===== src/rtl/vmul_share_ctrl.sv =====
// rtl/vmul_share_ctrl.sv - two-requester 16x16 multiplier built on one shared external 8x8 multiplier
module vmul_share_ctrl #(
    parameter int HALF = 8
) (
    input  logic                clk,
    input  logic                rst_n,
    input  logic                req0_valid,
    input  logic                req1_valid,
    output logic                req0_ready,
    output logic                req1_ready,
    input  logic [2*HALF-1:0]   req0_a,
    input  logic [2*HALF-1:0]   req0_b,
    input  logic [2*HALF-1:0]   req1_a,
    input  logic [2*HALF-1:0]   req1_b,
    output logic                rsp_valid,
    input  logic                rsp_ready,
    output logic                rsp_id,
    output logic [4*HALF-1:0]   rsp_p,
    output logic [HALF-1:0]     mul_a,
    output logic [HALF-1:0]     mul_b,
    input  logic [2*HALF:0]     mul_p,
    output logic                busy
);

    localparam int W  = 2 * HALF;
    localparam int PW = 4 * HALF;

    typedef enum logic [1:0] {IDLE, MUL, DONE} state_t;

    state_t          state_q;
    logic [1:0]      step_q;
    logic [PW-1:0]   acc_q;
    logic [W-1:0]    a_q;
    logic [W-1:0]    b_q;
    logic            id_q;
    logic            last_q;

    logic            idle;
    logic            grant0;
    logic            grant1;
    logic            accept;
    logic [PW-1:0]   p_ext;
    logic [PW-1:0]   term;
    logic [PW-1:0]   acc_d;

    // On a tie the requester that did not win last time is granted.
    assign idle       = (state_q == IDLE);
    assign grant0     = req0_valid & (~req1_valid | last_q);
    assign grant1     = req1_valid & (~req0_valid | ~last_q);
    assign req0_ready = idle & grant0;
    assign req1_ready = idle & grant1;
    assign accept     = req0_ready | req1_ready;

    // Carry bit of the 8x8 result is masked off; the partial product never needs it.
    assign p_ext = PW'(mul_p & {1'b0, {W{1'b1}}});

    always_comb begin
        term = p_ext;
        case (step_q)
            2'd1, 2'd2: term = p_ext << HALF;
            2'd3:       term = p_ext << (2 * HALF);
            default:    term = p_ext;
        endcase
    end

    assign acc_d = acc_q + term;

    always_comb begin
        mul_a = '0;
        mul_b = '0;
        if (state_q == MUL) begin
            mul_a = step_q[0] ? a_q[W-1:HALF] : a_q[HALF-1:0];
            mul_b = step_q[1] ? b_q[W-1:HALF] : b_q[HALF-1:0];
        end
    end

    assign rsp_valid = (state_q == DONE);
    assign busy      = (state_q != IDLE);
    assign rsp_p     = acc_q;
    assign rsp_id    = id_q;

    always_ff @(posedge clk or negedge rst_n) begin
        if (!rst_n) begin
            state_q <= IDLE;
            step_q  <= 2'd0;
            acc_q   <= '0;
            a_q     <= '0;
            b_q     <= '0;
            id_q    <= 1'b0;
            last_q  <= 1'b1;
        end else begin
            case (state_q)
                IDLE: begin
                    if (accept) begin
                        a_q     <= req1_ready ? req1_a : req0_a;
                        b_q     <= req1_ready ? req1_b : req0_b;
                        id_q    <= req1_ready;
                        last_q  <= req1_ready;
                        acc_q   <= '0;
                        step_q  <= 2'd0;
                        state_q <= MUL;
                    end
                end
                MUL: begin
                    acc_q  <= acc_d;
                    step_q <= step_q + 2'd1;
                    if (step_q == 2'd3) begin
                        state_q <= DONE;
                    end
                end
                DONE: begin
                    if (rsp_ready) begin
                        state_q <= IDLE;
                    end
                end
                default: state_q <= IDLE;
            endcase
        end
    end

endmodule


===== config.mk =====
export PLATFORM = asap7
export DESIGN_NAME = vmul_share_ctrl
export DESIGN_NICKNAME = d
export VERILOG_FILES = /design/src/rtl/vmul_share_ctrl.sv
export SDC_FILE = /design/constraint.sdc
export NUM_CORES = 1
export LEC_CHECK = 0
export BUFFER_PORTS_ARGS = -buffer_cell BUFx4_ASAP7_75t_R
export CAP_MARGIN = 20
export CORE_ASPECT_RATIO = 1.5
export CORE_MARGIN = 2
export CORE_UTILIZATION = 30
export CORNER = TC
export CTS_CLUSTER_DIAMETER = 50
export DETAILED_ROUTE_END_ITERATION = 12
export PLACE_DENSITY = 0.51
export SYNTH_ARGS = -nofsm -noshare
export SYNTH_HDL_FRONTEND = slang
export SYNTH_SLANG_ARGS = --single-unit

===== constraint.sdc =====
# times in ps, capacitances in fF
create_clock -name clk -period 683 [get_ports clk]
set_input_delay 68.3 -clock clk [delete_from_list [all_inputs] [get_ports clk]]
set_output_delay 68.3 -clock clk [all_outputs]
set_load 5 [all_outputs]

Yosys cells after proc, flatten, opt, wreduce, memory -nomap -nowiden
Index checks and enable logic that the tools add are counted.
{"block": "op_classes", "n_addsub": 2, "eq_ne": 8, "mux": 15, "bitwise": 10, "reduce_logical": 7}
{"operator": "case mux 32 bit (2 select lines)", "n": 2}
{"operator": "adder 32 bit", "n": 1}
{"operator": "2-to-1 mux 16 bit", "n": 2}
{"operator": "2-to-1 mux 32 bit", "n": 1}
{"operator": "2-to-1 mux 8 bit", "n": 4}
{"operator": "2-to-1 mux 2 bit", "n": 4}
{"operator": "== test 2 bit (second input constant)", "n": 3}
{"operator": "inequality test 2 x 1 -> 1 bit (second input constant)", "n": 3}
{"operator": "case mux 2 bit (3 select lines)", "n": 1}
{"operator": "bitwise AND 1 bit", "n": 4}
{"operator": "== test 2 x 1 -> 1 bit (second input constant)", "n": 2}
{"operator": "case mux 2 bit (2 select lines)", "n": 1}
{"operator": "AND reduction 2 bit", "n": 2}
{"operator": "nonzero test 2 bit", "n": 2}
{"operator": "inverter 1 bit", "n": 3}
{"operator": "bitwise OR 1 bit", "n": 3}
{"operator": "AND reduction 3 bit", "n": 1}
{"operator": "adder 2 x 1 -> 2 bit (second input constant)", "n": 1}
{"operator": "logical NOT 2 bit", "n": 1}
{"operator": "OR reduction 2 bit", "n": 1}
{"block": "word_totals", "regBits": 70, "input_bits": 86}

Depth between registers and ports, before layout
Gate-level depths: netlist (run 1).
{"block": "logic_depth", "word_depth": 7, "mapped_depth": 16, "ltp_nobuf": 13}

Least setup slack after synthesis (run 1)
Ideal clock, no wire load.
{"block": "synth_path", "path_type": "register -> register", "from": "register step_q[0]", "to": "register acc_q[18], in the netlist rsp_p[18]", "setup_ps": 18.9, "arrival_time_ps": 545.6, "setup_slack_ps": 118.5, "stages_incl_launch_ff": 17, "path_buffers": 4, "synth_period_minus_slack_ps": 564.5, "cell_sequence": "DFFASRHQNx1 > BUFx3 > BUFx3 > BUFx2 > BUFx2 > AND3x1 > FAx1 > INVx1 > AND3x1 > AOI211x1 > OR3x1 > OR4x1 > AND3x1 > OA21x2 > XOR2x2 > AO21x1 > OA21x2"}
{"block": "synth_between", "elab_chain_cells": 5, "word_cells_on_any_way": 7, "cone_classes": "add/sub (1); eq/ne (3); mux (2); reduce/logical (1)"}
{"item": "start, declared", "line_no": "31", "text": "logic [1:0] step_q;"}
{"item": "start signal, assigned", "line_no": "106", "text": "step_q <= step_q + 2'd1;"}
{"item": "== test 2 x 1 -> 1 bit or == test 2 bit (tied branches)", "line_no": "59", "text": "case (step_q)"}
{"item": "OR reduction 2 bit", "line_no": "59"}
{"item": "case mux 32 bit (2 select lines) *", "line_no": "59"}
{"item": "adder 32 bit *", "line_no": "66", "text": "assign acc_d = acc_q + term;"}
{"item": "case mux 32 bit (2 select lines) *", "line_no": "92", "text": "case (state_q)"}
{"item": "end signal, assigned", "line_no": "86", "text": "acc_q <= '0;"}
{"item": "end signal, assigned", "line_no": "99", "text": "acc_q <= '0;"}
{"item": "end signal, assigned", "line_no": "105", "text": "acc_q <= acc_d;"}
{"item": "end, declared", "line_no": "32", "text": "logic [PW-1:0] acc_q;"}
Mark *: on every way between the ends. The rest lies on a longest branch, timed or not.
A chain may end at the register's enable or synchronous reset.

Final worst setup path (run 1)
Ends and elaborated chain as after synthesis.

==> metrics.yaml, run 1 <==
fin_setup_tns_ps: 0
worstSkewPairLatency_ps: 56
pre_cts_ws_ps: 145.2
total_power_mw: 1.618
ys_ff_latch: 70
setup_violations: 0
outcome: "completed"
drive_gt1_frac: 0.4411
synth_top_area_frac: 0.2512
io_pins: 139
cts_buffer_depth: 2
chipHeight_um: 26.98
dieArea_um2: 521.4
crit_type: "reg -> reg"
min_period_ps: 536.8
worst_setup_path_start_kind: "flop"
whs_ps: 28.50
rows: 84
max_cap_viol_count: 0
hold_class: "in -> async"
synthTopCellsByArea: "DFFASRHQNx1 25%, OA211x2 7.8%, NAND2x1 7.0%, OA21x2 6.4%, XNOR2x2 5.8%"
die_w_um: 19.32
via_per_inst: 7.138
placed_area_um2: 124.1
cp.arrival_ps: 576
post_cts_resized: 0
first_pass_iters: 4
cts_max_level: 3
rrSetupSlack_ps: 146
postLayoutCellArea_um2: 126.4
crit_required_ps: 722
cts_buffers: 9
final_cell_count_no_fill: 1195
grt_usage: 0.07103
synth_warnings: 1
power.leakage_nw: 95.43
ys.flop_type: "DFFASRHQNx1"
nets: 1109
nFillCells: 1838
holdBufCountCts: 0
cts_setup_buffers: 0
synth_top_area_cell: "DFFASRHQNx1"
synth.avg_cell_area_um2: 0.1241
reg2reg_depth: 12
clkTransAtPathRegs_ps: 17
max_freq_ghz: 1.863
placedCellCount: 1179
vdd_drop_max_uv: 3222
finalHoldViolCount: 0
ant_nets: 0
grt_start_max_net_pins: 71
finalCritPeriodShare: 0.7860
async_flop_share: 1.000
r2r-end: "rsp_p[18]"
grt_pass1_vias: 7920
grt_pass1_wl_mm: 4.593
place_congestion: 0.5570
area_growth_pct: 19.68
coreArea_um2: 345.4
initial_utilization: 0.3059
vias: 8530
dpl.hpwl_mm: 2.401
clock_skew_ps: 3.032
critPathCaptureType: "flop"
synth_area_um2: 105.6
grt-ovfl-total: 0
relSlewSlack: 0.3062
drt-total-wl_mm: 3.071
first_iter_violations: 200
syn_inst: 851
drt-wirelength-per-cell_um: 2.570
powerDensity_nw_per_um2: 12800
cts.sinks: 70
grt_setup_unrepaired: "no"
drc: 0
final.setup.worst_slack_ps: 146.2
crit_fanout: 30
synth_sequential_area_ratio: 0.2512
antennaDiodeCount: 0
cts_root_buf: "BUFx8"
cts_tree: "built"
r2r_start: "step_q[0]"
fin_util: 0.3661
port-buffer-count: 137
maxSlewViolCount: 0
synth.distinct_cells: 41
worst_pin_slew_ps: 222.0
## cells in the final DEF (no fill, tap or decap), types with 6 or more instances in the layout
| cell type | n |
|---|---|
| AOI22x1 | 11 |
| MAJx2 | 20 |
| BUFx8 | 9 |
| OA211x2 | 71 |
| AO22x1 | 6 |
| XOR2x2 | 7 |
| AOI21x1 | 14 |
| AO32x1 | 16 |
| OA21x2 | 66 |
| BUFx4 | 137 |
| INVx1 | 103 |
| OAI21x1 | 36 |
| TIEHIx1 | 70 |
| BUFx3 | 6 |
| AND4x1 | 8 |
| AO21x1 | 47 |
| AO211x2 | 6 |
| AND3x1 | 36 |
| NAND2x1 | 84 |
| OR3x1 | 22 |
| OA31x2 | 12 |
| NOR2x1 | 14 |
| OR2x2 | 14 |
| AND2x2 | 42 |
| XNOR2x2 | 38 |
| OR4x1 | 11 |
| DFFASRHQNx1 | 70 |
| AOI211x1 | 8 |
## area by class of cell
type	count	area, um^2	area share
clock buffer	12	1.925	0.01522
inverter	104	4.578	0.03621
clock inverter	4	0.3645	0.002883
timing repair buffer	145	14.80	0.1170
sequential	70	26.54	0.2099
multi-input combinational	622	70.28	0.5558
tie	70	3.062	0.02422
tap	168	4.899	0.03875
## logic make-up (layout without fill, tap and decap cells)
kind of cell	Yosys count	in the layout	share of synthesized area
other	1	70	0.0004140
xor gates and xnor gates	49	49	0.07494
and+or+nand+nor	237	237	0.2026
AOI/OAI and AO/OA	315	315	0.3609
DFF	70	70	0.2512
adders and majority gates	21	21	0.02677
buffers and inverters	158	265	0.08322
## sequential cells by signal (all words and copies together), names as in the netlist
register and flops:
rsp_id 1, state_q 2, b_q 16, step_q 2
last_q 1, rsp_p 32, a_q 16
## how the worst max path moves through the flow
stage | to | start | depth (start not counted) | slack (ps)
floorplan | rsp_p[18] | step_q[0] | 16 | 119
global placement | rsp_p[28] | step_q[1] | 14 | 145
detailed placement | rsp_p[28] | step_q[1] | 14 | 145
CTS | rsp_p[18] | step_q[1] | 14 | 143
global route | rsp_p[18] | step_q[1] | 14 | 128
finish | rsp_p[18] | step_q[0] | 12 | 146
## layer usage
layer | vias up | wire [um] | part of all wire | track usage
M1 | 3273 | - | - | -
M3 | 347 | 1582 | 0.52 | 0.1494
M6 | 0 | 0 | 0 | 0
M4 | 59 | 332 | 0.11 | 0.03936
M7 | - | 0 | 0 | 0
M5 | 0 | 86 | 0.028 | 0.02101
M2 | 4851 | 1069 | 0.35 | 0.1355
## worst max-delay path, cell delays in order (launching register included)
cell and delay (ps):
DFFASRHQNx1 104, BUFx6f 48, AND2x2 33, AO21x1 24, AOI21x1 28, XNOR2x2 55
OR4x1 40, OR4x1 41, AND3x1 29, OA21x2 31, XOR2x2 36, AO21x1 19
OA21x2 21
## Yosys cell counts (all sizes together) (5+ instances only)
cell type / instances
NAND2: 84
DFFASRHQN: 70
XNOR2: 42
OA211: 71
OR2: 14
OA21: 66
NOR2: 14
OAI21: 36
AO211: 6
AND4: 8
AO22: 6
OR4: 11
AO31: 5
INV: 104
AOI22: 11
OR3: 22
AOI21: 14
AND2: 42
AO21: 52
MAJ: 20
AND3: 36
BUF: 54
OA31: 12
AOI211: 8
AO32: 16
XOR2: 7
## where the power goes
group | switching, mW | internal, mW
registers | 0.0665 | 0.213
logic | 0.643 | 0.586
clock network | 0.0532 | 0.0568
total | 0.762 | 0.856
No activity file was read; power rests on OpenSTA's default activity.
==> inputs of run 2 (changes only) <==
Settings changed: ABC_AREA set to 1, PLACE_DENSITY 0.51 to 0.53.
Clock period 683 ps to 470 ps, I/O delays scaled along.
==> metrics.yaml, run 2 <==
cp.arrival_ps: 494  # -82 ps
synth_area_um2: 98.37  # -6.9%
grt_pass1_vias: 7450  # -5.9%
vias: 7884  # -7.6%
placedCellCount: 1181  # +0.17%
cts_buffers: 9  # unchanged
max_freq_ghz: 2.199  # +18%
synth.avg_cell_area_um2: 0.1188  # -4.3%
maxSlewViolCount: 0  # unchanged
worst_setup_path_start_kind: "flop"
critPathCaptureType: "flop"
syn_inst: 828  # -2.7%
place_congestion: 0.5830  # +4.7%
netlist_top_cells_count: "139 x INVx1, 96 x NAND2x1, 82 x OAI21x1"
final.setup.worst_slack_ps: 15.15  # -131.0 ps
grt_setup_unrepaired: "yes"
pwr-share-clk: 0.074  # +0.006
switching_share: 0.5177  # +0.04659
via_per_inst: 6.586  # -7.7%
cts_max_level: 3  # unchanged
initial_utilization: 0.3062  # +0.0003409
fin_util: 0.3772  # +0.01109
postLayoutCellArea_um2: 121.2  # -4.2%
grt-ovfl-total: 0  # unchanged
nets: 1117  # +0.72%
pre_cts_ws_ps: 15.69  # -129.5 ps
nFillCells: 1723  # -6.3%
hold_class: "in -> async"
synth_compound_area_frac: 0.3187  # -0.04223
ys.flop_type: "DFFASRHQNx1"
ant_nets: 0  # unchanged
final_cell_count_no_fill: 1197  # +0.17%
dpl.hpwl_mm: 2.383  # -0.77%
relSlewSlack: 0.2563  # -0.04991
dieArea_um2: 491.8  # -5.7%
cp_slowest_cell: "DFFASRHQNx1"
area_growth_pct: 23.17
drt-total-wl_mm: 2.940  # -4.3%
port-buffer-count: 137  # unchanged
wl_m3_mm: 1.549  # -2.1%
crit_required_ps: 509  # -213 ps
crit_type: "reg -> reg"
p_switching_mw: 1.073  # +41%
cts_buffer_depth: 2  # unchanged
synth.distinct_cells: 33  # -20%
coreArea_um2: 321.2  # -7.0%
worst_pin_slew_ps: 238.0  # +15.97 ps
r2r-end: "rsp_p[28]"
synth_xor_area_frac: 0.05425  # -0.02069
power.leakage_nw: 90.75  # -4.9%
final_common_cell: "INVx1"
cts.sinks: 70  # unchanged
async_flop_share: 1.000  # unchanged
routedLengthm2_um: 977  # -8.6%
ys_ff_latch: 70  # unchanged
grt_usage: 0.07328  # +0.002242
cp_num_cells: 12  # unchanged
first_pass_iters: 3  # -1
synthTopCellsByArea: "DFFASRHQNx1 27%, OAI21x1 9.7%, NAND2x1 8.5%, INVx1 6.2%, AOI21x1 5.8%"
worstSkewPairLatency_ps: 58  # about the same
cts_setup_buffers: 0  # unchanged
p_seq_frac: 0.167  # -0.006
mostFrequentLayoutCells: "139 x INVx1, 137 x BUFx4, 95 x NAND2x1"
synth_top_area_frac: 0.2697  # +0.01858
p_int_mw: 0.9991  # +17%
min_period_ps: 454.8  # -81.99 ps
crit_fanout: 10  # -67%
drive_gt1_frac: 0.2870  # -0.1541
yosys.area_share.adder: 0.003409  # -0.02336
reg2reg_depth: 12  # unchanged
first_iter_violations: 87  # -56%
finalHoldViolCount: 0  # unchanged
rows: 81  # -3.6%
vdd_drop_max_uv: 4277  # +33%
whs_ps: 12.20  # -16.29 ps
combPwrFrac: 0.759  # about the same
io_pins: 139  # unchanged
holdBufCountCts: 0  # unchanged
clkTransAtPathRegs_ps: 17  # about the same
drt-wirelength-per-cell_um: 2.456  # -4.4%
placed_area_um2: 118.7  # -4.4%
r2r_start: "step_q[1]"
drc: 0  # unchanged
largest_reg_flops: 32  # unchanged
max_cap_viol_count: 0  # unchanged
path_cells: "NOR2x2 > INVx2 > OR3x1 > NAND2x1 > NOR2x1 > NAND2x1 > NOR2x1 > AND2x2 > NAND2x1 > NAND2x1 > AND2x2 > OAI21x1"
cts_root_buf: "BUFx8"
rrSetupSlack_ps: 15  # -131 ps
outcome: "completed"
finalCritPeriodShare: 0.9678  # +0.1818
synth_warnings: 1  # unchanged
crit_top_cell: "NAND2x1"
setup_violations: 0  # unchanged
wl_m4_um: 348  # +4.8%
grt_pass1_wl_mm: 4.352  # -5.2%
cp_top_family: "simple AND/OR/NAND/NOR gates"
chipHeight_um: 26.18  # -3.0%
antennaDiodeCount: 0  # unchanged
cpPeakStageDelay_ps: 87  # -17 ps
grt_start_max_net_pins: 71  # unchanged
powerDensity_nw_per_um2: 17100  # +34%
clock_skew_ps: 4.756  # +1.724 ps
synth_most_common_cell: "INVx1"
post_cts_resized: 0  # unchanged
die_w_um: 18.79  # -2.8%
synth_top_area_cell: "DFFASRHQNx1"
synth_sequential_area_ratio: 0.2697  # +0.01858
cts_tree: "built"
yosys.area_share.simple: 0.2600  # +0.05737
path_buf_inv: 1  # unchanged
synth_comb_area_leader: "compound AO/OA/AOI/OAI gates"
## run 2: cells by family after synthesis
family / count (synthesis)
AOI/OAI and AO/OA: 282
and+or+nand+nor: 265
buffers and inverters: 175
DFF: 70
xor gates and xnor gates: 33
adders and majority gates: 2
other: 1
## run 2: through the flow
stage | TNS [ps] | power (mW)
after floorplan | 0 | 1.651
after global placement | 0 | 1.932
after detailed placement | 0 | 1.936
after CTS | 0 | 2.094
after global routing | -2.159 | 2.170
final | 0 | 2.072
## run 2: layout make-up
type                            instances  area [um^2]  area share
Clock buffer                           10        1.648     0.01360
Clock inverter                          6       0.7582    0.006258
Multi-Input combinational cell        582        62.65      0.5171
Timing Repair Buffer                  152        15.35      0.1267
Inverter                              145        6.430     0.05307
Tie cell                               70        3.062     0.02527
Tap cell                              162        4.724     0.03899
Sequential cell                        70        26.54      0.2190
## run 2: how the worst max path moves through the flow
stage	start	to
6_report	step_q[1]	rsp_p[28]
5_1_grt	step_q[1]	rsp_p[28]
4_1_cts	step_q[1]	rsp_p[26]
3_5_place_dp	step_q[1]	rsp_p[26]
3_3_place_gp	step_q[1]	rsp_p[26]
2_1_floorplan	step_q[1]	rsp_p[26]
## run 2: power groups by stage
stage | registers [mW] | clock network [mW] | logic [mW]
finish | 0.347 | 0.153 | 1.57
floorplan | 0.342 | 0 | 1.31
global route | 0.352 | 0.163 | 1.65
CTS | 0.346 | 0.157 | 1.59
detailed placement | 0.351 | 0 | 1.59
global placement | 0.350 | 0 | 1.58
## run 2: routing by layer
layer	track usage	part of all wire
M2	0.1330	0.33
M3	0.1621	0.53
M4	0.04083	0.12
M5	0.01895	0.021
M6	0	0
M7	0	0
==> inputs of run 3 (changes only) <==
Settings changed: PLACE_DENSITY 0.53 to 0.51.
Clock period 470 ps to 440 ps, I/O delays scaled along.
==> metrics.yaml, run 3 (synthesis gave the netlist of run 2 again) <==
outcome: "completed"
area_growth_pct: 25.32
setup_violations: 0  # unchanged
finalHoldViolCount: 0  # unchanged
relSlewSlack: 0.3929  # +0.1366
nets: 1138  # +1.9%
ant_nets: 0  # unchanged
coreArea_um2: 321.2  # unchanged
dpl.hpwl_mm: 2.409  # +1.1%
crit_type: "reg -> reg"
grt-ovfl-total: 0  # unchanged
first_pass_iters: 4  # +1
drt-total-wl_mm: 2.935  # -0.17%
initial_utilization: 0.3062  # unchanged
io_pins: 139  # unchanged
total_power_mw: 2.273  # +9.7%
fin_setup_tns_ps: 0  # unchanged
power.leakage_nw: 94.58  # +4.2%
r2r-end: "rsp_p[28]"
cts_root_buf: "BUFx8"
grt_setup_unrepaired: "yes"
grt_pass1_wl_mm: 4.334  # -0.41%
worst_setup_path_start_kind: "flop"
rows: 81  # unchanged
crit_required_ps: 479  # -30 ps
cts_buffer_depth: 2  # unchanged
max_cap_viol_count: 0  # unchanged
place_congestion: 0.6024  # +3.3%
clock_skew_ps: 3.901  # -0.8551 ps
cts.sinks: 70  # unchanged
port-buffer-count: 137  # unchanged
cp_top_family: "simple AND/OR/NAND/NOR gates"
cts_tree: "built"
cts_buffers: 9  # unchanged
antennaDiodeCount: 0  # unchanged
min_period_ps: 431.3  # -23.54 ps
vdd_drop_max_uv: 3814  # -11%
drc: 0  # unchanged
first_iter_violations: 106  # +22%
mostFrequentLayoutCells: "139 x INVx1, 137 x BUFx4, 95 x NAND2x1"
drive_gt1_frac: 0.3011  # +0.01418
clkTransAtPathRegs_ps: 16  # about the same
path_buf_inv: 2  # +1
reg2reg_depth: 14  # +2
cp.arrival_ps: 471  # -23 ps
drt-wirelength-per-cell_um: 2.410  # -1.9%
cpPeakStageDelay_ps: 84  # -3 ps
vias: 7901  # +0.22%
r2r_start: "step_q[1]"
finalCritPeriodShare: 0.9802  # +0.01248
die_w_um: 18.79  # unchanged
path_cells: "BUFx4f > AND2x2 > NAND2x1 > OAI21x1 > XOR2x2 > NAND2x1 > INVx1 > NAND2x2 > NOR2x2 > AND2x2 > NAND2x1 > NAND2x1 > AND2x2 > OAI21x1"
crit_fanout: 8  # -2
crit_top_cell: "NAND2x1"
rrSetupSlack_ps: 9  # -6 ps
dieArea_um2: 491.8  # unchanged
grt_pass1_vias: 7530  # +1.1%
final_common_cell: "INVx1"
critPathCaptureType: "flop"
via_per_inst: 6.487  # -1.5%
worst_pin_slew_ps: 194.3  # -43.72 ps
max_freq_ghz: 2.319  # +5.5%
cts_max_level: 3  # unchanged
largest_reg_flops: 32  # unchanged
maxSlewViolCount: 0  # unchanged
chipHeight_um: 26.18  # unchanged
cp_slowest_cell: "DFFASRHQNx1"
powerDensity_nw_per_um2: 18440  # +7.9%
grt_usage: 0.07269  # -0.0005819
worstSkewPairLatency_ps: 57  # about the same
grt_start_max_net_pins: 56  # -21%
hold_class: "in -> async"
run 3: cell count changes in the layout (fill, tap and decap cells not counted), sizes merged:
| cell | delta |
|---|---|
| BUF | +24 |
| CKINVDC | -1 |
| INV | -2 |
run 3: layout make-up:
type | count | area [um^2]
Sequential cell | 70 | 26.54
Timing Repair Buffer | 173 | 17.26
Tie cell | 70 | 3.062
Clock inverter | 3 | 0.2770
Clock buffer | 13 | 2.333
Fill cell | 1691 | 198.0
Multi-Input combinational cell | 582 | 62.65
Inverter | 145 | 6.430
Tap cell | 162 | 4.724
run 3: metrics by stage:
step / area [um^2] / instances / utilization / setup slack, ps / hold WS [ps]
final: 123.3 / 1218 / 0.3838 / 8.697 / 12.98
after global routing: 123.3 / 1218 / 0.3838 / -5.117 / 10.12
after CTS: 122.3 / 1208 / 0.3806 / 1.104 / 4.634
after detailed placement: 119.7 / 1192 / 0.3725 / 1.481 / 62.84
after global placement: 119.7 / 1192 / 0.3725 / 5.693 / 62.30
after floorplan: 101.4 / 897 / - / 18.17 / 17.33
run 3: where the power goes:
group	leakage [nW]	switching (mW)	internal (mW)
combinational	79.1	1.02	0.697
clock	3.57	0.0807	0.107
sequential	11.9	0.0467	0.321
total	94.6	1.15	1.12
run 3: worst reg2reg max path: stages (launching register included):
cell         delay [ps]
DFFASRHQNx1          84
BUFx4f               38
AND2x2               37
NAND2x1              20
OAI21x1              26
XOR2x2               42
NAND2x1              23
INVx1                19
NAND2x2              20
NOR2x2               15
AND2x2               22
NAND2x1              11
NAND2x1              18
AND2x2               27
OAI21x1              12
run 3: layer usage:
| metal | routed length (um) | vias to the layer above | global-route usage |
|---|---|---|---|
| M7 | 0 | - | 0 |
| M6 | 0 | 0 | 0 |
| M5 | 87 | 0 | 0.02195 |
| M4 | 359 | 60 | 0.04091 |
| M3 | 1489 | 348 | 0.1550 |
| M2 | 998 | 4400 | 0.1358 |
| M1 | - | 3093 | - |
run 3: worst max-delay path by stage:
stage                    from   endpoint  cells after the start
floorplan           step_q[1]  rsp_p[26]                     14
global placement    step_q[1]  rsp_p[28]                     14
detailed placement  step_q[1]  rsp_p[28]                     14
CTS                 step_q[0]  rsp_p[29]                     14
global route        step_q[1]  rsp_p[28]                     14
finish              step_q[1]  rsp_p[28]                     14
run 3: repair_timing:
| item | CTS | global route |
|---|---|---|
| setup buffers | 0 | 9 |
| setup endpoints to repair | 0 | 9 |
| endpoints found under the hold margin | 0 | 2 |
| resized for setup | 0 | 2 |
| hold buffers | 0 | 1 |
